This design was run with modified .lib files in place of the original ASAP7 PDK's. Gate delays, capacitances and power were changed (see the excerpt below), so these are not the results of the original ASAP7. The PDK's .lef, .gds and wire RC files are unchanged.

## config.mk

```make
export PLATFORM = asap7
export DESIGN_NAME = write_source_arbiter
export DESIGN_NICKNAME = d
export VERILOG_FILES = /design/src/rtl/write_source_arbiter.sv
export SDC_FILE = /design/constraint.sdc
export NUM_CORES = 1
export LEC_CHECK = 0
export BUFFER_PORTS_ARGS = -buffer_cell BUFx2_ASAP7_75t_R
export CAP_MARGIN = 5
export CORE_ASPECT_RATIO = 1.4
export CORE_UTILIZATION = 45
export CORNER = TC
export DETAILED_ROUTE_END_ITERATION = 10
export PLACE_DENSITY = 0.83
export SLEW_MARGIN = 20
export SYNTH_ARGS = -nofsm -noshare
export SYNTH_HDL_FRONTEND = slang
export SYNTH_SLANG_ARGS = --single-unit
export TC_NLDM_LIB_FILES = /design/modified/asap7sc7p5t_AO_RVT_TT_nldm_211120.lib /design/modified/asap7sc7p5t_INVBUF_RVT_TT_nldm_220122.lib /design/modified/asap7sc7p5t_OA_RVT_TT_nldm_211120.lib /design/modified/asap7sc7p5t_SIMPLE_RVT_TT_nldm_211120.lib /design/modified/asap7sc7p5t_SEQ_RVT_TT_nldm_220123.lib
```

## constraint.sdc

```tcl
# times in ps, capacitances in fF
create_clock -name clk -period 195 [get_ports clk]
set_clock_uncertainty 5 [all_clocks]
set_input_delay 9.75 -clock clk [delete_from_list [all_inputs] [get_ports clk]]
set_output_delay 9.75 -clock clk [all_outputs]
set_load 3 [all_outputs]
```

## src/rtl/write_source_arbiter.sv

```systemverilog
`default_nettype none
// ============================================================================
// Module  : write_source_arbiter
// Brief   : Grants one draw source a write pass to the frame manager; the
//           optional watchdog is built when WRITE_SOURCE_WATCHDOG_EN is defined.
// Revision: 1.0
// ============================================================================
module write_source_arbiter #(
   parameter int NUM_SOURCES   = 2,
   parameter int COLOR_DEPTH   = 8,
   parameter int X_W           = 10,
   parameter int Y_W           = 9,
   parameter int SEL_W         = 2,
   parameter int START_TIMEOUT = 1023,
   parameter int WRITE_TIMEOUT = 65535
) (
   input  logic                               clk,
   input  logic                               resetN,
   input  logic                               write_awaited,
   input  logic [SEL_W-1:0]                   write_source_sel,
   input  logic [NUM_SOURCES-1:0]             src_enable,
   input  logic [NUM_SOURCES-1:0]             src_active,
   input  logic [NUM_SOURCES-1:0]             src_transparent,
   input  logic [NUM_SOURCES*COLOR_DEPTH-1:0] src_color,
   input  logic [NUM_SOURCES*X_W-1:0]         src_x,
   input  logic [NUM_SOURCES*Y_W-1:0]         src_y,
   output logic [NUM_SOURCES-1:0]             src_start,
   output logic                               fm_write_active,
   output logic                               fm_write_transparent,
   output logic [COLOR_DEPTH-1:0]             fm_color,
   output logic [X_W-1:0]                     fm_x,
   output logic [Y_W-1:0]                     fm_y,
`ifdef WRITE_SOURCE_WATCHDOG_EN
   output logic [7:0]                         timeout_count,
`endif
   output logic                               busy
);

   typedef enum logic [2:0] {
      S_IDLE        = 3'd0,
      S_START       = 3'd1,
      S_WAIT_ACTIVE = 3'd2,
      S_PASS        = 3'd3,
      S_DUMMY       = 3'd4,
      S_ABORT       = 3'd5
   } state_t;

   state_t                   r_state;
   state_t                   w_next;
   logic [SEL_W-1:0]         r_grant;
   logic                     r_hist;
   logic                     r_fm_active;
   logic                     r_fm_transp;
   logic                     w_rise;
   logic                     w_start;
   logic                     w_sel_ok;
   logic                     w_sel_active;
   logic                     w_sel_transp;
   logic [COLOR_DEPTH-1:0]   w_sel_color;
   logic [X_W-1:0]           w_sel_x;
   logic [Y_W-1:0]           w_sel_y;
   logic [NUM_SOURCES-1:0]   w_grant_hot;

`ifdef WRITE_SOURCE_WATCHDOG_EN
   logic [31:0]              r_timer;
   logic                     w_timeout;
`else
   logic                     w_unused_cfg;
   assign w_unused_cfg = START_TIMEOUT[0] ^ WRITE_TIMEOUT[0];
`endif

   assign w_rise = write_awaited & ~r_hist;

   // Granted-source mux; an out-of-range grant matches no source and reads as disabled.
   always_comb begin
      w_sel_ok     = 1'b0;
      w_sel_active = 1'b0;
      w_sel_transp = 1'b0;
      w_sel_color  = '0;
      w_sel_x      = '0;
      w_sel_y      = '0;
      w_grant_hot  = '0;
      for (int i = 0; i < NUM_SOURCES; i++) begin
         if (r_grant == SEL_W'(i)) begin
            w_grant_hot[i] = 1'b1;
            w_sel_ok       = src_enable[i];
            w_sel_active   = src_active[i];
            w_sel_transp   = src_transparent[i];
            w_sel_color    = src_color[i*COLOR_DEPTH +: COLOR_DEPTH];
            w_sel_x        = src_x[i*X_W +: X_W];
            w_sel_y        = src_y[i*Y_W +: Y_W];
         end
      end
   end

   always_comb begin
      w_next  = r_state;
      w_start = 1'b0;
`ifdef WRITE_SOURCE_WATCHDOG_EN
      w_timeout = 1'b0;
`endif
      case (r_state)
         S_IDLE: begin
            if (w_rise) w_next = S_START;
         end
         S_START: begin
            if (!w_sel_ok) begin
               w_next = S_DUMMY;
            end else begin
               w_start = 1'b1;
               w_next  = S_WAIT_ACTIVE;
            end
         end
         S_WAIT_ACTIVE: begin
            if (w_sel_active) begin
               w_next = S_PASS;
`ifdef WRITE_SOURCE_WATCHDOG_EN
            end else if (r_timer == 32'(START_TIMEOUT - 1)) begin
               w_next    = S_DUMMY;
               w_timeout = 1'b1;
`endif
            end
         end
         S_PASS: begin
            if (!w_sel_active) begin
               w_next = S_IDLE;
`ifdef WRITE_SOURCE_WATCHDOG_EN
            end else if (r_timer == 32'(WRITE_TIMEOUT - 1)) begin
               w_next    = S_ABORT;
               w_timeout = 1'b1;
`endif
            end
         end
         S_DUMMY: w_next = S_IDLE;
         S_ABORT: begin
            if (!w_sel_active) w_next = S_IDLE;
         end
         default: w_next = S_IDLE;
      endcase
   end

   always_ff @(posedge clk or negedge resetN) begin
      if (!resetN) begin
         r_state     <= S_IDLE;
         r_grant     <= '0;
         r_hist      <= 1'b0;
         r_fm_active <= 1'b0;
         r_fm_transp <= 1'b0;
         fm_color    <= '0;
         fm_x        <= '0;
         fm_y        <= '0;
      end else begin
         r_state <= w_next;
         r_hist  <= write_awaited;
         if (r_state == S_IDLE && w_rise) r_grant <= write_source_sel;
         // Loading on entry to PASS keeps the first active cycle, giving a pure one-cycle delay.
         r_fm_active <= (w_next == S_PASS) & w_sel_active;
         r_fm_transp <= (w_next == S_PASS) & w_sel_transp;
         if (w_next == S_PASS) begin
            fm_color <= w_sel_color;
            fm_x     <= w_sel_x;
            fm_y     <= w_sel_y;
         end
      end
   end

`ifdef WRITE_SOURCE_WATCHDOG_EN
   always_ff @(posedge clk or negedge resetN) begin
      if (!resetN) begin
         r_timer       <= '0;
         timeout_count <= '0;
      end else begin
         r_timer <= (w_next == r_state) ? r_timer + 32'd1 : 32'd0;
         if (w_timeout && timeout_count != 8'hFF) timeout_count <= timeout_count + 8'd1;
      end
   end
`endif

   assign src_start            = w_start ? w_grant_hot : '0;
   assign fm_write_active      = (r_state == S_DUMMY) | r_fm_active;
   assign fm_write_transparent = (r_state == S_DUMMY) | r_fm_transp;
   assign busy                 = (r_state != S_IDLE);

endmodule
`default_nettype wire

```

## asap7_excerpts/config.mk

```make
# Excerpt of asap7/config.mk
# A value set with ?= is a default, which the design's own settings replace.
export DONT_USE_CELLS          = *x1p*_ASAP7* *xp*_ASAP7*
export DONT_USE_CELLS          += SDF* ICG*
export IO_PLACER_H             ?= M4
export IO_PLACER_V             ?= M5
export PLACE_DENSITY ?= 0.60
export MIN_ROUTING_LAYER       ?= M2
export MIN_CLK_ROUTING_LAYER   ?= M4
export MAX_ROUTING_LAYER       ?= M7
```

## asap7_excerpts/tech.lef

```lef
# Excerpt of asap7/lef/asap7_tech_1x_201209.lef
LAYER M2
  TYPE ROUTING ;
  DIRECTION HORIZONTAL ;
  WIDTH 0.018 ;
  PITCH 0.045 0.036 ;
END M2
LAYER M3
  TYPE ROUTING ;
  DIRECTION VERTICAL ;
  PITCH 0.036 ;
  WIDTH 0.018 ;
END M3
LAYER M4
  TYPE ROUTING ;
  DIRECTION HORIZONTAL ;
  PITCH 0.048 ;
  WIDTH 0.024 ;
END M4
LAYER M5
  TYPE ROUTING ;
  DIRECTION VERTICAL ;
  PITCH 0.048 ;
  WIDTH 0.024 ;
END M5
LAYER M6
  TYPE ROUTING ;
  DIRECTION HORIZONTAL ;
  PITCH 0.064 ;
  WIDTH 0.032 ;
END M6
LAYER M7
  TYPE ROUTING ;
  DIRECTION VERTICAL ;
  PITCH 0.064 ;
  WIDTH 0.032 ;
  TYPE ROUTING ;
  DIRECTION VERTICAL ;
END M7
# Excerpt of asap7/lef/asap7sc7p5t_28_R_1x_220121a.lef
SITE asap7sc7p5t
  CLASS CORE ;
  SIZE 0.054 BY 0.270 ;
END asap7sc7p5t
```

## asap7_excerpts/setRC.tcl

```tcl
# Excerpt of asap7/setRC.tcl
# Resistance in kohm and capacitance in fF, per um of wire. Final timing uses extracted values instead.
set_layer_rc -layer M2 -resistance 4.62311E-02 -capacitance 1.84542E-01
set_layer_rc -layer M3 -resistance 3.63251E-02 -capacitance 1.53955E-01
set_layer_rc -layer M4 -resistance 2.03083E-02 -capacitance 1.89434E-01
set_layer_rc -layer M5 -resistance 1.93005E-02 -capacitance 1.71593E-01
set_layer_rc -layer M6 -resistance 1.18619E-02 -capacitance 1.76146E-01
set_layer_rc -layer M7 -resistance 1.25311E-02 -capacitance 1.47030E-01
set_wire_rc -signal -resistance 3.23151E-02 -capacitance 1.73323E-01
set_wire_rc -clock -resistance 5.13971E-02 -capacitance 1.44549E-01
```

## asap7_excerpts/modified/cells.lib

```liberty
/* modified .lib (not the original values) */
/* Excerpt of the modified library that the flow read. It holds, for a selection of cell families,
   the type with the most total area after synthesis of run 1. Some cells of the worst setup path
   after layout of run 1 are included. Some of that path's arcs have their delay table, with only
   the index points near the path's slews and loads. Where several tables fit an arc's edges, the
   slowest sets its delay; tables that set no delay on this path are left out. Further tables are
   examples, with their first few index points only. Units and nominal conditions, the same in each
   file, are given once. Everything else is left out. */
/* /design/modified/asap7sc7p5t_AO_RVT_TT_nldm_211120.lib (modified) */
library (asap7sc7p5t_AO_RVT_TT_nldm_211120) {
  delay_model : table_lookup;
  capacitive_load_unit (1,ff);
  leakage_power_unit : "1pW";
  time_unit : "1ps";
  voltage_unit : "1V";
  nom_voltage : 0.7;
  lu_table_template (delay_template_7x7_x1) {
    variable_1 : input_net_transition;
    variable_2 : total_output_net_capacitance;
  }
  power_lut_template (power_template_7x7_x1) {
    variable_1 : input_transition_time;
    variable_2 : total_output_net_capacitance;
  }
  cell (AO21x1_ASAP7_75t_R) {
    area : 0.08748;
    leakage_power () {
      value : 145.6;
    }
    pin (Y) {
      direction : output;
      function : "(A1 * A2) + (B)";
      internal_power () {
        related_pin : "B";
        when : "(!A1 * !A2)";
        rise_power (power_template_7x7_x1) {
          index_1 ("5, 10, 20");
          index_2 ("0.72, 1.44");
          values ( \
            "0.161715, 0.168202", \
            "0.155059, 0.161179", \
            "0.148538, 0.153696" \
          );
        }
      }
    }
    pin (A1) {
      direction : input;
      capacitance : 0.522663;
    }
    pin (A2) {
      direction : input;
      capacitance : 0.535819;
    }
    pin (B) {
      direction : input;
      capacitance : 0.536493;
    }
  }
  cell (AO21x2_ASAP7_75t_R) {
    area : 0.10206;
    pin (Y) {
      direction : output;
      function : "(A1 * A2) + (B)";
      timing () {
        related_pin : "B";
        timing_sense : positive_unate;
        timing_type : combinational;
        when : "(!A1 * A2)";
        cell_rise (delay_template_7x7_x1) {
          index_1 ("5, 10, 20");
          index_2 ("1.44, 2.88");
          values ( \
            "10.943, 13.238", \
            "12.2132, 14.5193", \
            "14.4849, 16.7725" \
          );
        }
      }
    }
    pin (A1) {
      direction : input;
      capacitance : 0.522959;
    }
    pin (A2) {
      direction : input;
      capacitance : 0.537492;
    }
    pin (B) {
      direction : input;
      capacitance : 0.538099;
    }
  }
}
/* /design/modified/asap7sc7p5t_INVBUF_RVT_TT_nldm_220122.lib (modified) */
library (asap7sc7p5t_INVBUF_RVT_TT_nldm_211120) {
  lu_table_template (delay_template_7x7_x1) {
    variable_1 : input_net_transition;
    variable_2 : total_output_net_capacitance;
  }
  cell (BUFx3_ASAP7_75t_R) {
    area : 0.08748;
    pin (Y) {
      direction : output;
      function : "A";
      timing () {
        related_pin : "A";
        timing_sense : positive_unate;
        timing_type : combinational;
        cell_rise (delay_template_7x7_x1) {
          index_1 ("20, 40, 80");
          index_2 ("2.88, 5.76");
          values ( \
            "16.3948, 19.4119", \
            "20.2097, 23.2772", \
            "25.3858, 28.4818" \
          );
        }
      }
    }
    pin (A) {
      direction : input;
      capacitance : 0.724028;
    }
  }
  cell (BUFx6f_ASAP7_75t_R) {
    area : 0.1458;
    leakage_power () {
      value : 507.497;
    }
    pin (Y) {
      direction : output;
      function : "A";
      timing () {
        related_pin : "A";
        timing_sense : positive_unate;
        timing_type : combinational;
        cell_rise (delay_template_7x7_x1) {
          index_1 ("10, 20, 40");
          index_2 ("2.88, 5.76");
          values ( \
            "11.8223, 13.5622", \
            "14.2024, 15.9352", \
            "17.7914, 19.5773" \
          );
        }
      }
    }
    pin (A) {
      direction : input;
      capacitance : 1.3833;
    }
  }
  cell (INVx1_ASAP7_75t_R) {
    area : 0.04374;
    leakage_power () {
      value : 32.23;
    }
    pin (Y) {
      direction : output;
      function : "!A";
      timing () {
        related_pin : "A";
        timing_sense : negative_unate;
        timing_type : combinational;
        cell_rise (delay_template_7x7_x1) {
          index_1 ("5, 10, 20");
          index_2 ("0.72, 1.44, 2.88");
          values ( \
            "4.48965, 6.39681, 10.1241", \
            "5.65458, 7.55034, 11.2534", \
            "7.53558, 9.92459, 13.757" \
          );
        }
      }
    }
    pin (A) {
      direction : input;
      capacitance : 0.781109;
    }
  }
}
/* /design/modified/asap7sc7p5t_OA_RVT_TT_nldm_211120.lib (modified) */
library (asap7sc7p5t_OA_RVT_TT_nldm_211120) {
  lu_table_template (delay_template_7x7_x1) {
    variable_1 : input_net_transition;
    variable_2 : total_output_net_capacitance;
  }
  cell (OAI21x1_ASAP7_75t_R) {
    area : 0.11664;
    leakage_power () {
      value : 170.904;
    }
    pin (Y) {
      direction : output;
      function : "(!A1 * !A2) + (!B)";
      timing () {
        related_pin : "A1";
        timing_sense : negative_unate;
        timing_type : combinational;
        cell_rise (delay_template_7x7_x1) {
          index_1 ("5, 10, 20");
          index_2 ("0.72, 1.44");
          values ( \
            "10.7449, 13.7087", \
            "12.3225, 15.3161", \
            "15.595, 18.7439" \
          );
        }
      }
    }
    pin (A1) {
      direction : input;
      capacitance : 1.12352;
    }
    pin (A2) {
      direction : input;
      capacitance : 0.962022;
    }
    pin (B) {
      direction : input;
      capacitance : 1.2632;
    }
  }
}
/* /design/modified/asap7sc7p5t_SIMPLE_RVT_TT_nldm_211120.lib (modified) */
library (asap7sc7p5t_SIMPLE_RVT_TT_nldm_211120) {
  lu_table_template (delay_template_7x7_x1) {
    variable_1 : input_net_transition;
    variable_2 : total_output_net_capacitance;
  }
  power_lut_template (power_template_7x7_x1) {
    variable_1 : input_transition_time;
    variable_2 : total_output_net_capacitance;
  }
  cell (AND2x4_ASAP7_75t_R) {
    area : 0.1458;
    pin (Y) {
      direction : output;
      function : "(A * B)";
      timing () {
        related_pin : "A";
        timing_sense : positive_unate;
        timing_type : combinational;
        cell_rise (delay_template_7x7_x1) {
          index_1 ("5, 10, 20, 40, 80");
          index_2 ("2.88, 5.76");
          values ( \
            "21.1579, 25.1462", \
            "22.5024, 26.4986", \
            "25.019, 28.9994", \
            "29.163, 33.2687", \
            "35.1482, 39.312" \
          );
        }
      }
    }
    pin (A) {
      direction : input;
      capacitance : 1.22738;
    }
    pin (B) {
      direction : input;
      capacitance : 1.1837;
    }
  }
  cell (AND4x1_ASAP7_75t_R) {
    area : 0.10206;
    leakage_power () {
      value : 114.238;
    }
    pin (Y) {
      direction : output;
      function : "(A * B * C * D)";
      internal_power () {
        related_pin : "D";
        rise_power (power_template_7x7_x1) {
          index_1 ("5, 10, 20");
          index_2 ("0.72, 1.44");
          values ( \
            "0.147279, 0.152493", \
            "0.142626, 0.147695", \
            "0.13641, 0.141252" \
          );
        }
      }
    }
    pin (A) {
      direction : input;
      capacitance : 0.713544;
    }
    pin (B) {
      direction : input;
      capacitance : 0.663025;
    }
    pin (C) {
      direction : input;
      capacitance : 0.659165;
    }
    pin (D) {
      direction : input;
      capacitance : 0.681335;
    }
  }
  cell (AND4x2_ASAP7_75t_R) {
    area : 0.11664;
    pin (Y) {
      direction : output;
      function : "(A * B * C * D)";
      timing () {
        related_pin : "A";
        timing_sense : positive_unate;
        timing_type : combinational;
        cell_rise (delay_template_7x7_x1) {
          index_1 ("5, 10");
          index_2 ("2.88, 5.76, 11.52");
          values ( \
            "41.602, 50.1488, 64.5721", \
            "42.7847, 51.3011, 65.7453" \
          );
        }
      }
    }
    pin (A) {
      direction : input;
      capacitance : 0.712922;
    }
    pin (B) {
      direction : input;
      capacitance : 0.661386;
    }
    pin (C) {
      direction : input;
      capacitance : 0.65842;
    }
    pin (D) {
      direction : input;
      capacitance : 0.678979;
    }
  }
  cell (NAND3x1_ASAP7_75t_R) {
    area : 0.16038;
    leakage_power () {
      value : 141.553;
    }
    pin (Y) {
      direction : output;
      function : "(!A) + (!B) + (!C)";
      timing () {
        related_pin : "A";
        timing_sense : negative_unate;
        timing_type : combinational;
        cell_rise (delay_template_7x7_x1) {
          index_1 ("5, 10, 20");
          index_2 ("0.72, 1.44, 2.88");
          values ( \
            "5.7346, 7.61808, 11.1305", \
            "6.7014, 8.59565, 12.1176", \
            "8.68085, 10.6446, 14.115" \
          );
        }
      }
    }
    pin (A) {
      direction : input;
      capacitance : 1.41;
    }
    pin (B) {
      direction : input;
      capacitance : 1.37376;
    }
    pin (C) {
      direction : input;
      capacitance : 1.31672;
    }
  }
  cell (NOR2x1_ASAP7_75t_R) {
    area : 0.08748;
    leakage_power () {
      value : 64.8296;
    }
    pin (Y) {
      direction : output;
      function : "(!A * !B)";
      timing () {
        related_pin : "A";
        timing_sense : negative_unate;
        timing_type : combinational;
        cell_rise (delay_template_7x7_x1) {
          index_1 ("5, 10");
          index_2 ("0.72, 1.44, 2.88");
          values ( \
            "9.59102, 12.4904, 18.2021", \
            "11.1448, 14.0671, 19.8085" \
          );
        }
      }
    }
    pin (A) {
      direction : input;
      capacitance : 1.01137;
    }
    pin (B) {
      direction : input;
      capacitance : 1.02735;
    }
  }
  cell (OR3x1_ASAP7_75t_R) {
    area : 0.08748;
    leakage_power () {
      value : 90.8836;
    }
    pin (Y) {
      direction : output;
      function : "(A) + (B) + (C)";
      timing () {
        related_pin : "A";
        timing_sense : positive_unate;
        timing_type : combinational;
        cell_rise (delay_template_7x7_x1) {
          index_1 ("5, 10, 20");
          index_2 ("0.72, 1.44, 2.88");
          values ( \
            "8.38196, 10.3099, 13.9738", \
            "9.43765, 11.362, 15.0317", \
            "11.2489, 13.1779, 16.8516" \
          );
        }
      }
    }
    pin (A) {
      direction : input;
      capacitance : 0.573764;
    }
    pin (B) {
      direction : input;
      capacitance : 0.53647;
    }
    pin (C) {
      direction : input;
      capacitance : 0.536748;
    }
  }
  cell (TIEHIx1_ASAP7_75t_R) {
    area : 0.04374;
    leakage_power () {
      value : 0.745308;
    }
    pin (H) {
      direction : output;
      function : "1";
    }
  }
}
/* /design/modified/asap7sc7p5t_SEQ_RVT_TT_nldm_220123.lib (modified) */
library (asap7sc7p5t_SEQ_RVT_TT_nldm_220123) {
  lu_table_template (delay_template_7x7) {
    variable_1 : input_net_transition;
    variable_2 : total_output_net_capacitance;
  }
  power_lut_template (passive_power_template_7x1) {
    variable_1 : input_transition_time;
  }
  cell (DFFASRHQNx1_ASAP7_75t_R) {
    area : 0.37908;
    leakage_power () {
      value : 251.043;
    }
    pin (QN) {
      direction : output;
      function : "IQN";
      timing () {
        related_pin : "CLK";
        timing_sense : non_unate;
        timing_type : rising_edge;
        cell_rise (delay_template_7x7) {
          index_1 ("20, 40");
          index_2 ("1.44, 2.88");
          values ( \
            "60.9526, 69.393", \
            "66.4602, 74.9113" \
          );
        }
      }
    }
    pin (CLK) {
      direction : input;
      capacitance : 0.569366;
      internal_power () {
        when : "(!D * !RESETN * !SETN * !QN)";
        rise_power (passive_power_template_7x1) {
          index_1 ("5, 10");
          values ( \
            "0.328427, 0.324853" \
          );
        }
      }
    }
    pin (D) {
      direction : input;
      capacitance : 0.690865;
    }
    pin (RESETN) {
      direction : input;
      capacitance : 0.909942;
    }
    pin (SETN) {
      direction : input;
      capacitance : 1.32772;
    }
    ff (IQN,IQNN) {
      clear : "!SETN";
      clocked_on : "CLK";
      next_state : "!D";
      preset : "!RESETN";
    }
  }
}
```

The following results are with the modified .lib, not the original.
Use of the excerpt's cells after synthesis of run 1
{"cell": "DFFASRHQNx1", "count": 35, "area_um2": 13.268}
{"cell": "AO21x1", "count": 52, "area_um2": 4.549}
{"cell": "AND4x1", "count": 27, "area_um2": 2.756}
{"cell": "INVx1", "count": 33, "area_um2": 1.443}
{"cell": "BUFx6f", "count": 6, "area_um2": 0.875}
{"cell": "AO21x2", "count": 8, "area_um2": 0.816}
{"cell": "AND2x4", "count": 4, "area_um2": 0.583}
{"cell": "NAND3x1", "count": 2, "area_um2": 0.321}
{"cell": "OAI21x1", "count": 2, "area_um2": 0.233}
{"cell": "BUFx3", "count": 2, "area_um2": 0.175}
{"cell": "NOR2x1", "count": 2, "area_um2": 0.175}
{"cell": "AND4x2", "count": 1, "area_um2": 0.117}
{"cell": "OR3x1", "count": 1, "area_um2": 0.087}
{"cell": "TIEHIx1", "count": 1, "area_um2": 0.044}
{"cell": "types not in the excerpt (7)", "count": 49, "area_um2": 4.287}
{"cell": "total", "count": 225, "area_um2": 29.729}

Slew, load and delay along the final worst setup path of run 1
Loads are pin plus wire capacitance. Wire resistance can move a delay away from a plain table lookup.
{"block": "layout_path_start", "path_type": "reg2out", "launch_clock_arrival_ps": 38.7}
{"cell": "DFFASRHQNx1", "arc": "CLK to QN", "edges": "rise to rise", "input_wire_delay_ps": 0.0, "in_slew_ps": 26.7, "fanout": 2, "load_cap_fF": 1.63, "arc_delay_ps": 63.8}
{"cell": "BUFx3", "arc": "A to Y", "edges": "rise to rise", "input_wire_delay_ps": 0.1, "in_slew_ps": 27.8, "fanout": 3, "load_cap_fF": 3.95, "arc_delay_ps": 18.9}
{"cell": "AND2x4", "arc": "A to Y", "edges": "rise to rise", "input_wire_delay_ps": 0.4, "in_slew_ps": 12.1, "fanout": 1, "load_cap_fF": 0.63, "arc_delay_ps": 19.9}
{"cell": "AO21x2", "arc": "B to Y", "edges": "rise to rise", "input_wire_delay_ps": 0.1, "in_slew_ps": 7.6, "fanout": 2, "load_cap_fF": 1.66, "arc_delay_ps": 11.9}
{"cell": "AND4x2", "arc": "A to Y", "edges": "rise to rise", "input_wire_delay_ps": 0.1, "in_slew_ps": 9.0, "fanout": 3, "load_cap_fF": 3.43, "arc_delay_ps": 44.0}
{"cell": "AND2x4", "arc": "A to Y", "edges": "rise to rise", "input_wire_delay_ps": 0.4, "in_slew_ps": 29.1, "fanout": 1, "load_cap_fF": 1.60, "arc_delay_ps": 25.1}
{"cell": "BUFx6f", "arc": "A to Y", "edges": "rise to rise", "input_wire_delay_ps": 0.2, "in_slew_ps": 10.1, "fanout": 1, "load_cap_fF": 3.22, "arc_delay_ps": 11.9}
{"block": "layout_capture", "arrival_ps": 235.8, "t_required_ps": 180.2, "setup_slack_ps": -55.6}

The following results are with the modified .lib, not the original.
==> results.py, run 1 <==
metrics = {
    "synthesis": {
        "synth_top_area_share_pct": 44.6,
        "async_flop_share_pct": 100,
        "synth-seq-cells": 35,
        "yosysWarnings": 1,
        "synth_ff_type": "DFFASRHQNx1",
        "ys_top_cells_by_area": "DFFASRHQNx1, AO21x1, AND4x1, AND2x2, INVx1",
        "ys_types": 21,
        "synth-seq-area-share_pct": 44.6,
        "syn_area_per_cell_um2": 0.132,
        "syn_inst": 225,
        "synth_area_leader_cell": "DFFASRHQNx1",
        "synth_common_cells": "AO21x1, DFFASRHQNx1, INVx1, AND2x2, AND4x1",
        "syn_area_um2": 29.7,
        "yosysMostFrequentCell": "AO21x1",
    },
    "detailed_routing": {
        "routed_wl_um": 711,
        "route.m3.wl_um": 361,
        "wl_m2_um": 205,
        "vias": 2639,
        "viasPerCell": 5.79,
        "post-route-drc-count": 0,
        "wl_m4_um": 79,
        "dr.pass1.iters": 2,
        "wl_per_cell_um": 1.56,
        "ant_nets": 0,
        "drt_iter0_drc": 28,
    },
    "status": {
        "status": "finished with violations",
        "violations": "negative setup slack",
    },
    "critical_path": {
        "worstSetupEndpointType": "output port",
        "crit_chain": "BUFx3, AND2x4, AO21x2, AND4x2, AND2x4, BUFx6f",
        "worstSetupStartpointType": "register",
        "path_class": "register to output port",
        "r2r-start": "r_grant[0]$_DFFE_PN0P_",
        "r2r_setup_slack_ps": -35,
        "cp_max_fo": 3,
        "max_stage_delay_ps": 64,
        "reg2regPathDepth": 7,
        "cp_common_cell": "AND2x4",
        "worst_r2r_endpoint": "fm_x[0]$_DFFE_PN0P_",
        "arrival_ps": 236,
        "worstPathRequired_ps": 180,
        "crit_slowest_cell": "DFFASRHQNx1",
    },
    "pwr": {
        "p_leak_nw": 39.0,
        "p_per_area_nw_per_um2": 35200,
        "ir_worst_vdd_mv": 8.61,
    },
    "grt": {
        "grt_start_max_net_pins": 36,
        "grt_use_total_pct": 8.76,
        "overflow": 0,
        "grt_pass1_wl_um": 1150,
        "grt_pass1_vias": 2738,
    },
    "floorplan": {
        "rows": 35,
        "io_pins": 97,
        "coreArea_um2": 64.3,
        "die_h_um": 11.6,
        "die_width_um": 8.87,
        "dieArea_um2": 103,
        "floorplan.initialDensity_pct": 46.2,
    },
    "hold_path": {
        "holdPathEnd": "fm_x[7]$_DFFE_PN0P_",
        "min_path_cells": 4,
        "hold_path_class": "input port to register",
        "holdCritStartpoint": "src_x[17]",
    },
    "cells_and_area": {
        "final_util_pct": 68.0,
        "fillers": 350,
        "final_nets": 450,
        "antenna_cells": 0,
        "drive_above_1_share_pct": 51.3,
        "multi_input_area_um2": 13.5,
        "area_growth_pct": 47.2,
        "seq_area_um2": 13.3,
    },
    "timing": {
        "min_period_over_period_pct": 129,
        "rsz0062_at_grt": "true",
        "finalHoldViolCount": 0,
        "setup_viol": 36,
        "tightestPinTransition_ps": 136,
        "slew-limit-headroom_pct": 57.3,
        "worst_slack_ps": -55.6,
        "slew_viol_final": 0,
        "fin_tns_setup_ps": -1044,
        "fin_crit_ps": 251,
        "timing.fmax_mhz": 3990,
    },
    "cts": {
        "h-tree-depth": 2,
        "cts_made_buffers": 5,
        "cts_tree": "built",
        "clkTransAtPathRegs_ps": 27,
        "clockBufferDepth": 2,
        "clock_sinks": 35,
        "cts-root-buf": "BUFx2",
        "clk_latency_ps": 39,
    },
    "placement": {
        "gp_congestion": 0.523,
        "hpwlAfterDp_um": 545,
        "numPortBuffers": 96,
    },
    "flow_run": {
        "drv_cap": 0,
    },
}
-- power by group --
| part | internal [mW] | total (mW) | leakage [nW] | switching, mW |
|---|---|---|---|---|
| clock network | 0.0328 | 0.113 | 0.624 | 0.0804 |
| logic | 0.531 | 1.00 | 33.4 | 0.473 |
| registers | 0.385 | 0.422 | 4.98 | 0.0365 |
-- layout make-up --
| type | instances | area share [%] |
|---|---|---|
| Tie cell | 35 | 3.50 |
| Multi-Input combinational cell | 137 | 31.0 |
| Timing Repair Buffer | 138 | 25.9 |
| Inverter | 33 | 3.40 |
| Clock inverter | 1 | 0.133 |
| Sequential cell | 35 | 30.3 |
| Tap cell | 70 | 4.67 |
| Clock buffer | 7 | 1.17 |
-- layout by cell type, fill, tap and decap left out, drive strengths merged --
cell type / netlist / routed
TIEHI: 1 / 35
OA211: 1 / 1
OA21: 1 / 1
AO21: 60 / 60
DFFASRHQN: 35 / 35
NOR2: 2 / 2
OR3: 1 / 1
INV: 33 / 34
NAND3: 2 / 2
AND2: 34 / 34
BUF: 19 / 145
AND4: 28 / 28
AND3: 4 / 4
NAND2: 2 / 2
OAI21: 2 / 2
-- through the flow --
stage | cells | power, mW | hold WS [ps] | setup slack (ps) | cell area [µm²]
CTS | 455 | 1.53 | 1.45 | -55.8 | 43.6
detailed placement | 428 | 1.36 | 7.72 | -12.8 | 40.7
global placement | 428 | 1.35 | 7.64 | -10.3 | 40.7
global route | 456 | 1.59 | 0.514 | -60.9 | 43.8
floorplan | 259 | 1.17 | -16.2 | -12.4 | 31.3
finish | 456 | 1.54 | 1.63 | -55.6 | 43.8
-- worst max-delay path, delay by kind of cell, from the launching register on --
kind / cells / cell delay (ps)
AND/OR/NAND/NOR: 3 / 89
flip-flops: 1 / 64
AO/OA/AOI/OAI: 1 / 12
buffers and inverters: 2 / 31
-- cells by family after synthesis --
| family | after synthesis | synth area share, % |
|---|---|---|
| and+or+nand+nor | 73 | 24.6 |
| buffers and inverters | 52 | 11.1 |
| other | 1 | 0.147 |
| DFF | 35 | 44.6 |
| AOI/OAI and AO/OA | 64 | 19.6 |
-- worst max path at each step --
stage,from,endpoint,slack (ps),cells past startpoint
2_1_floorplan,r_grant[0]$_DFFE_PN0P_,fm_x[0]$_DFFE_PN0P_,-12,6
3_3_place_gp,r_grant[0]$_DFFE_PN0P_,src_start[1],-10,6
3_5_place_dp,r_grant[0]$_DFFE_PN0P_,src_start[0],-13,6
4_1_cts,r_grant[0]$_DFFE_PN0P_,src_start[0],-56,6
5_1_grt,r_grant[0]$_DFFE_PN0P_,src_start[0],-61,6
6_report,r_grant[0]$_DFFE_PN0P_,src_start[0],-56,6
-- per-layer routing --
metal,share of wire [%],global-route usage (%)
M6,0,0
M4,11,3.79
M7,0,0
M5,9.1,5.10
M2,29,15.0
M3,51,19.0
-- sequential cells by signal, summed over array words and instances (netlist names) --
name,flops
r_fm_active,1
r_hist,1
r_grant,2
fm_x,10
fm_y,9
fm_color,8
r_fm_transp,1
r_state,3
-- what timing repair did --
action / in CTS / in global routing
setup buffers: 6 / 1
hold buffers: 12 / 1
pin swaps: 6 / 2
gates resized for setup: 19 / 5
endpoints found under the setup margin: 34 / 39
endpoints found under the hold margin: 39 / 1
cloned: 1 / 0
(Power assumes the default switching activity.)
==> run 2, diff against run 1 <==
- CORE_UTILIZATION: 45 -> 50
- PLACE_DENSITY: 0.83 -> 0.87
- clock period: 195 -> 296 ps (I/O delays scaled with it)
The following results are with the modified .lib, not the original.
==> results.py, run 2 (synthesis results as in run 1) <==
metrics = {
    "status": {
        "status": "finished clean",
    },
    "timing": {
        "timing.fmax_mhz": 3540,
        "hold-worst-slack_ps": 1.22,
        "fin_crit_ps": 282,
        "tightestPinTransition_ps": 120,
        "min_period_over_period_pct": 95.4,
        "slew-limit-headroom_pct": 62.6,
        "rsz0062_at_grt": "false",
        "setup_viol": 0,
        "slew_viol_final": 0,
        "finalHoldViolCount": 0,
        "fin_tns_setup_ps": 0,
    },
    "critical_path": {
        "critical_path_buf_inv_count": 2,
        "r2r_setup_slack_ps": 35,
        "arrival_ps": 262,
        "worstSetupEndpointType": "output port",
        "crit_chain": "BUFx6f, AND2x4, AO21x2, AND4x2, AND2x4, BUFx2",
        "worstSetupStartpointType": "register",
        "crit_family": "simple AND/OR/NAND/NOR gates",
        "cp_num_cells": 6,
        "cp_max_fo": 31,
        "critPathLaunch": "r_grant[0]$_DFFE_PN0P_",
        "crit_slowest_cell": "DFFASRHQNx1",
        "worst_r2r_endpoint": "r_state[2]$_DFF_PN0_",
        "endpoint": "src_start[1]",
        "path_class": "register to output port",
        "worstPathRequired_ps": 276,
        "cp_common_cell": "AND2x4",
        "max_stage_delay_ps": 67,
        "r2r-start": "r_grant[0]$_DFFE_PN0P_",
        "reg2regPathDepth": 6,
    },
    "detailed_routing": {
        "vias": 2443,
        "ant_nets": 0,
        "wl_per_cell_um": 1.53,
        "routed_wl_um": 649,
        "drt_iter0_drc": 34,
        "post-route-drc-count": 0,
        "dr.pass1.iters": 4,
        "viasPerCell": 5.75,
    },
    "pwr": {
        "pwr-share-clk_pct": 7.2,
        "p_per_area_nw_per_um2": 22500,
        "ir_worst_vdd_mv": 6.17,
        "switching_share_pct": 38.9,
        "combPwrFrac_pct": 61.2,
        "p_leak_nw": 32.3,
        "power_frac_seq_pct": 31.6,
        "netSwitchingPower_uw": 352,
        "internal-power_uw": 552,
    },
    "cells_and_area": {
        "top_regs": "fm_x x10, fm_y x9, fm_color x8",
        "final_nets": 425,
        "layout_common_cells": "BUFx2, AO21x1, DFFASRHQNx1, TIEHIx1, INVx1",
        "area_growth_pct": 35.0,
        "antenna_cells": 0,
        "final_common_cell": "BUFx2",
        "fillers": 329,
        "regMostFlops": "fm_x",
        "largest_register_ffs": 10,
        "drive_above_1_share_pct": 46.0,
    },
    "floorplan": {
        "dieArea_um2": 94.7,
        "coreArea_um2": 57.7,
        "die_width_um": 8.52,
        "rows": 33,
        "io_pins": 97,
        "floorplan.initialDensity_pct": 51.5,
        "die_h_um": 11.1,
    },
    "placement": {
        "gp_congestion": 0.555,
        "hpwlAfterDp_um": 505,
        "numPortBuffers": 96,
    },
    "cts": {
        "clk_latency_ps": 37,
        "clockBufferDepth": 2,
        "clock_sinks": 35,
        "clkTransAtPathRegs_ps": 25,
        "cts-root-buf": "BUFx2",
        "cts_made_buffers": 5,
        "h-tree-depth": 2,
        "cts_tree": "built",
    },
    "flow_run": {
        "drv_cap": 0,
    },
    "hold_path": {
        "hold_path_class": "input port to asynchronous set/reset pin",
    },
    "grt": {
        "grt_use_total_pct": 8.97,
        "grt_pass1_vias": 2606,
        "overflow": 0,
        "grt_start_max_net_pins": 32,
        "grt_pass1_wl_um": 1070,
    },
}
[run 2: changes by cell type in the layout (fill, tap and decap cells not counted), sizes merged]
cell,previous run,this run
BUF,145,119
INV,34,33
[run 2: cell type report]
type                    instances  area [µm²]  share of cell area (%)
clock buffers                   6       0.437                    1.09
inverters                      33        1.44                    3.60
multi-input cells             137        13.1                    32.7
flip-flops and latches         35        13.3                    33.1
well taps                      66        1.92                    4.80
tie cells                      35        1.53                    3.82
repair buffers                113        8.40                    20.9
[run 2: worst min-delay path, delay by kind of cell]
kind	cells	cell delay, ps
buffers and inverters	3	63
[run 2: power by group through the flow]
stage          Sequential, mW  Clock, mW  Combinational, mW
6_report                0.285     0.0654              0.553
4_1_cts                 0.286     0.0654              0.556
2_1_floorplan           0.283          0              0.483
3_5_place_dp            0.290          0              0.553
3_3_place_gp            0.290          0              0.549
5_1_grt                 0.288     0.0696              0.577
[run 2: worst min path at each step]
stage | startpoint | endpoint | slack [ps]
after floorplan | resetN | fm_color[0]$_DFFE_PN0P_ | -11
after global placement | write_awaited | r_hist$_DFF_PN0_ | 13
after detailed placement | write_awaited | r_hist$_DFF_PN0_ | 13
after CTS | write_source_sel[0] | r_grant[0]$_DFFE_PN0P_ | 2
after global routing | write_source_sel[0] | r_grant[0]$_DFFE_PN0P_ | 1
final | resetN | r_grant[0]$_DFFE_PN0P_ | 1
[run 2: repair_timing]
item / 4_1_cts / 5_1_grt
setup buffers: 0 / 0
gates resized for setup: 0 / 0
hold buffers: 10 / 0
hold endpoints to repair: 39 / 0
[run 2: through the flow]
step	instances	utilization, %	worst slack (ps)	cell area, µm²	total power [mW]
2_1_floorplan	259	-	81.1	31.2	0.766
3_3_place_gp	409	67.5	49.0	39.0	0.838
3_5_place_dp	409	67.5	46.3	39.0	0.843
4_1_cts	425	69.5	12.5	40.1	0.907
5_1_grt	425	69.5	4.23	40.1	0.935
6_report	425	69.5	13.8	40.1	0.904
[run 2: per-layer routing]
layer | routed length [µm] | track usage (%) | up-vias
M4 | 79 | 4.19 | 57
M7 | 0 | 0 | -
M3 | 315 | 18.6 | 169
M1 | - | - | 982
M5 | 55 | 4.52 | 0
M6 | 0 | 0 | 0
M2 | 198 | 16.6 | 1235
==> run 3, diff against run 2 <==
==> constraint.sdc (replaced) <==
# times in ps, capacitances in fF
create_clock -name clk -period 296 [get_ports clk]
set_clock_uncertainty 5 [all_clocks]
set_input_delay 0 -clock clk [delete_from_list [all_inputs] [get_ports clk]]
set_output_delay 0 -clock clk [all_outputs]
set_load 3 [all_outputs]
The following results are with the modified .lib, not the original.
==> results.py, run 3 (synthesis results as in run 1) <==
metrics = {
    "floorplan": {
        "rows": 33,
        "coreArea_um2": 57.7,
        "dieArea_um2": 94.7,
        "floorplan.initialDensity_pct": 51.5,
        "die_h_um": 11.1,
        "io_pins": 97,
        "die_width_um": 8.52,
    },
    "cells_and_area": {
        "final_nets": 461,
        "top_regs": "fm_x x10, fm_y x9, fm_color x8",
        "largest_register_ffs": 10,
        "fillers": 316,
        "antenna_cells": 0,
        "regMostFlops": "fm_x",
        "finalInstanceArea_um2": 42.9,
        "layout_common_cells": "BUFx2, AO21x1, DFFASRHQNx1, TIEHIx1, INVx1",
        "area_growth_pct": 44.4,
        "drive_above_1_share_pct": 51.1,
        "seq_area_um2": 13.3,
        "multi_input_area_um2": 13.1,
        "final_common_cell": "BUFx2",
    },
    "placement": {
        "gp_congestion": 0.545,
        "hpwlAfterDp_um": 525,
        "place_ws_ps": 57.4,
        "numPortBuffers": 96,
        "post_dp_cell_area_um2": 39.0,
    },
    "detailed_routing": {
        "vias": 2696,
        "dr.pass1.iters": 3,
        "wl_per_cell_um": 1.57,
        "drt_iter0_drc": 58,
        "route.m3.wl_um": 367,
        "wl_m2_um": 220,
        "post-route-drc-count": 0,
        "viasPerCell": 5.82,
        "ant_nets": 0,
        "top_layer": "M5",
        "routed_wl_um": 725,
        "wl_m4_um": 78,
    },
    "critical_path": {
        "worstSetupStartpointType": "register",
        "path_class": "register to output port",
        "worstSetupEndpointType": "output port",
        "critPathLaunch": "r_grant[0]$_DFFE_PN0P_",
        "worstPathRequired_ps": 291,
        "r2r-start": "r_grant[0]$_DFFE_PN0P_",
        "arrival_ps": 270,
        "worst_r2r_endpoint": "fm_y[0]$_DFFE_PN0P_",
        "endpoint": "src_start[1]",
        "reg2regPathDepth": 5,
        "cp_max_fo": 15,
        "r2r_setup_slack_ps": 48,
    },
    "timing": {
        "tightestPinTransition_ps": 136,
        "hold-worst-slack_ps": -2.22,
        "slew_viol_final": 0,
        "slew-limit-headroom_pct": 57.3,
        "fin_crit_ps": 275,
        "min_period_over_period_pct": 92.9,
        "fin_tns_setup_ps": 0,
        "setup_viol": 0,
        "rsz0062_at_grt": "false",
        "worst_slack_ps": 21.0,
        "finalHoldViolCount": 2,
        "timing.fmax_mhz": 3640,
    },
    "cts": {
        "clk_latency_ps": 38,
        "clockBufferDepth": 2,
        "cts_made_buffers": 5,
        "cts-root-buf": "BUFx2",
        "clock_sinks": 35,
        "cts_tree": "built",
        "post-cts-setup-buffers": 0,
        "h-tree-depth": 2,
        "clkTransAtPathRegs_ps": 26,
    },
    "pwr": {
        "p_leak_nw": 35.6,
        "ir_worst_vdd_mv": 5.17,
        "p_per_area_nw_per_um2": 21700,
    },
    "grt": {
        "overflow": 0,
        "grt_start_max_net_pins": 36,
        "grt_pass1_wl_um": 1170,
        "grt_use_total_pct": 9.90,
        "grt_pass1_vias": 2711,
    },
    "hold_path": {
        "hold_path_class": "input port to asynchronous set/reset pin",
    },
    "flow_run": {
        "drv_cap": 0,
    },
    "status": {
        "violations": "negative hold slack",
        "status": "finished with violations",
    },
}
[run 3: cell count changes in the layout (fill, tap and decap cells not counted), sizes merged]
cell  delta
BUF     +38
[run 3: worst min path at each step]
stage / slack [ps] / to / cells after the start
final: -2 / r_state[1]$_DFF_PN0_ / 4
after global routing: 0.4 / r_state[2]$_DFF_PN0_ / 4
after CTS: 1 / r_state[1]$_DFF_PN0_ / 4
after detailed placement: -2 / r_hist$_DFF_PN0_ / 1
after global placement: -2 / r_hist$_DFF_PN0_ / 1
after floorplan: -26 / fm_color[0]$_DFFE_PN0P_ / 0
[run 3: worst max-delay path, stage by stage (launching register included)]
cell and delay, ps:
DFFASRHQNx1 72, BUFx3 29, AND2x4 25, AO21x2 13, AND4x2 48, AND2x4 26
BUFx2 16
[run 3: area by class of cell]
class | instances | area share (%)
Multi-Input combinational cell | 137 | 30.6
Tap cell | 66 | 4.48
Timing Repair Buffer | 149 | 25.6
Sequential cell | 35 | 30.9
Inverter | 33 | 3.36
Tie cell | 35 | 3.57
Clock buffer | 8 | 1.56
[run 3: power breakdown]
part | internal [mW] | total, mW | switching [mW] | leakage (nW)
combinational | 0.288 | 0.569 | 0.281 | 29.7
sequential | 0.254 | 0.285 | 0.0308 | 4.98
clock | 0.0284 | 0.0797 | 0.0513 | 0.846
total | 0.570 | 0.934 | 0.363 | 35.6
[run 3: repair_timing]
action                                 in CTS  in global routing
hold buffers                               45                  0
endpoints found under the hold margin      67                  0
gates resized for setup                     0                  0
[run 3: stage by stage]
stage | util [%] | hold slack [ps] | cells | total power, mW
finish | 74.4 | -2.22 | 463 | 0.934
global route | 74.4 | 0.358 | 463 | 0.963
CTS | 74.4 | 1.23 | 463 | 0.933
detailed placement | 67.5 | -2.26 | 410 | 0.844
global placement | 67.5 | -2.14 | 410 | 0.839
floorplan | - | -26.0 | 259 | 0.766
[run 3: metal layers]
metal / vias up / GRT usage, %
M5: 0 / 5.20
M3: 191 / 20.9
M1: 1056 / -
M7: - / 0
M6: 0 / 0
M4: 61 / 3.82
M2: 1388 / 18.4
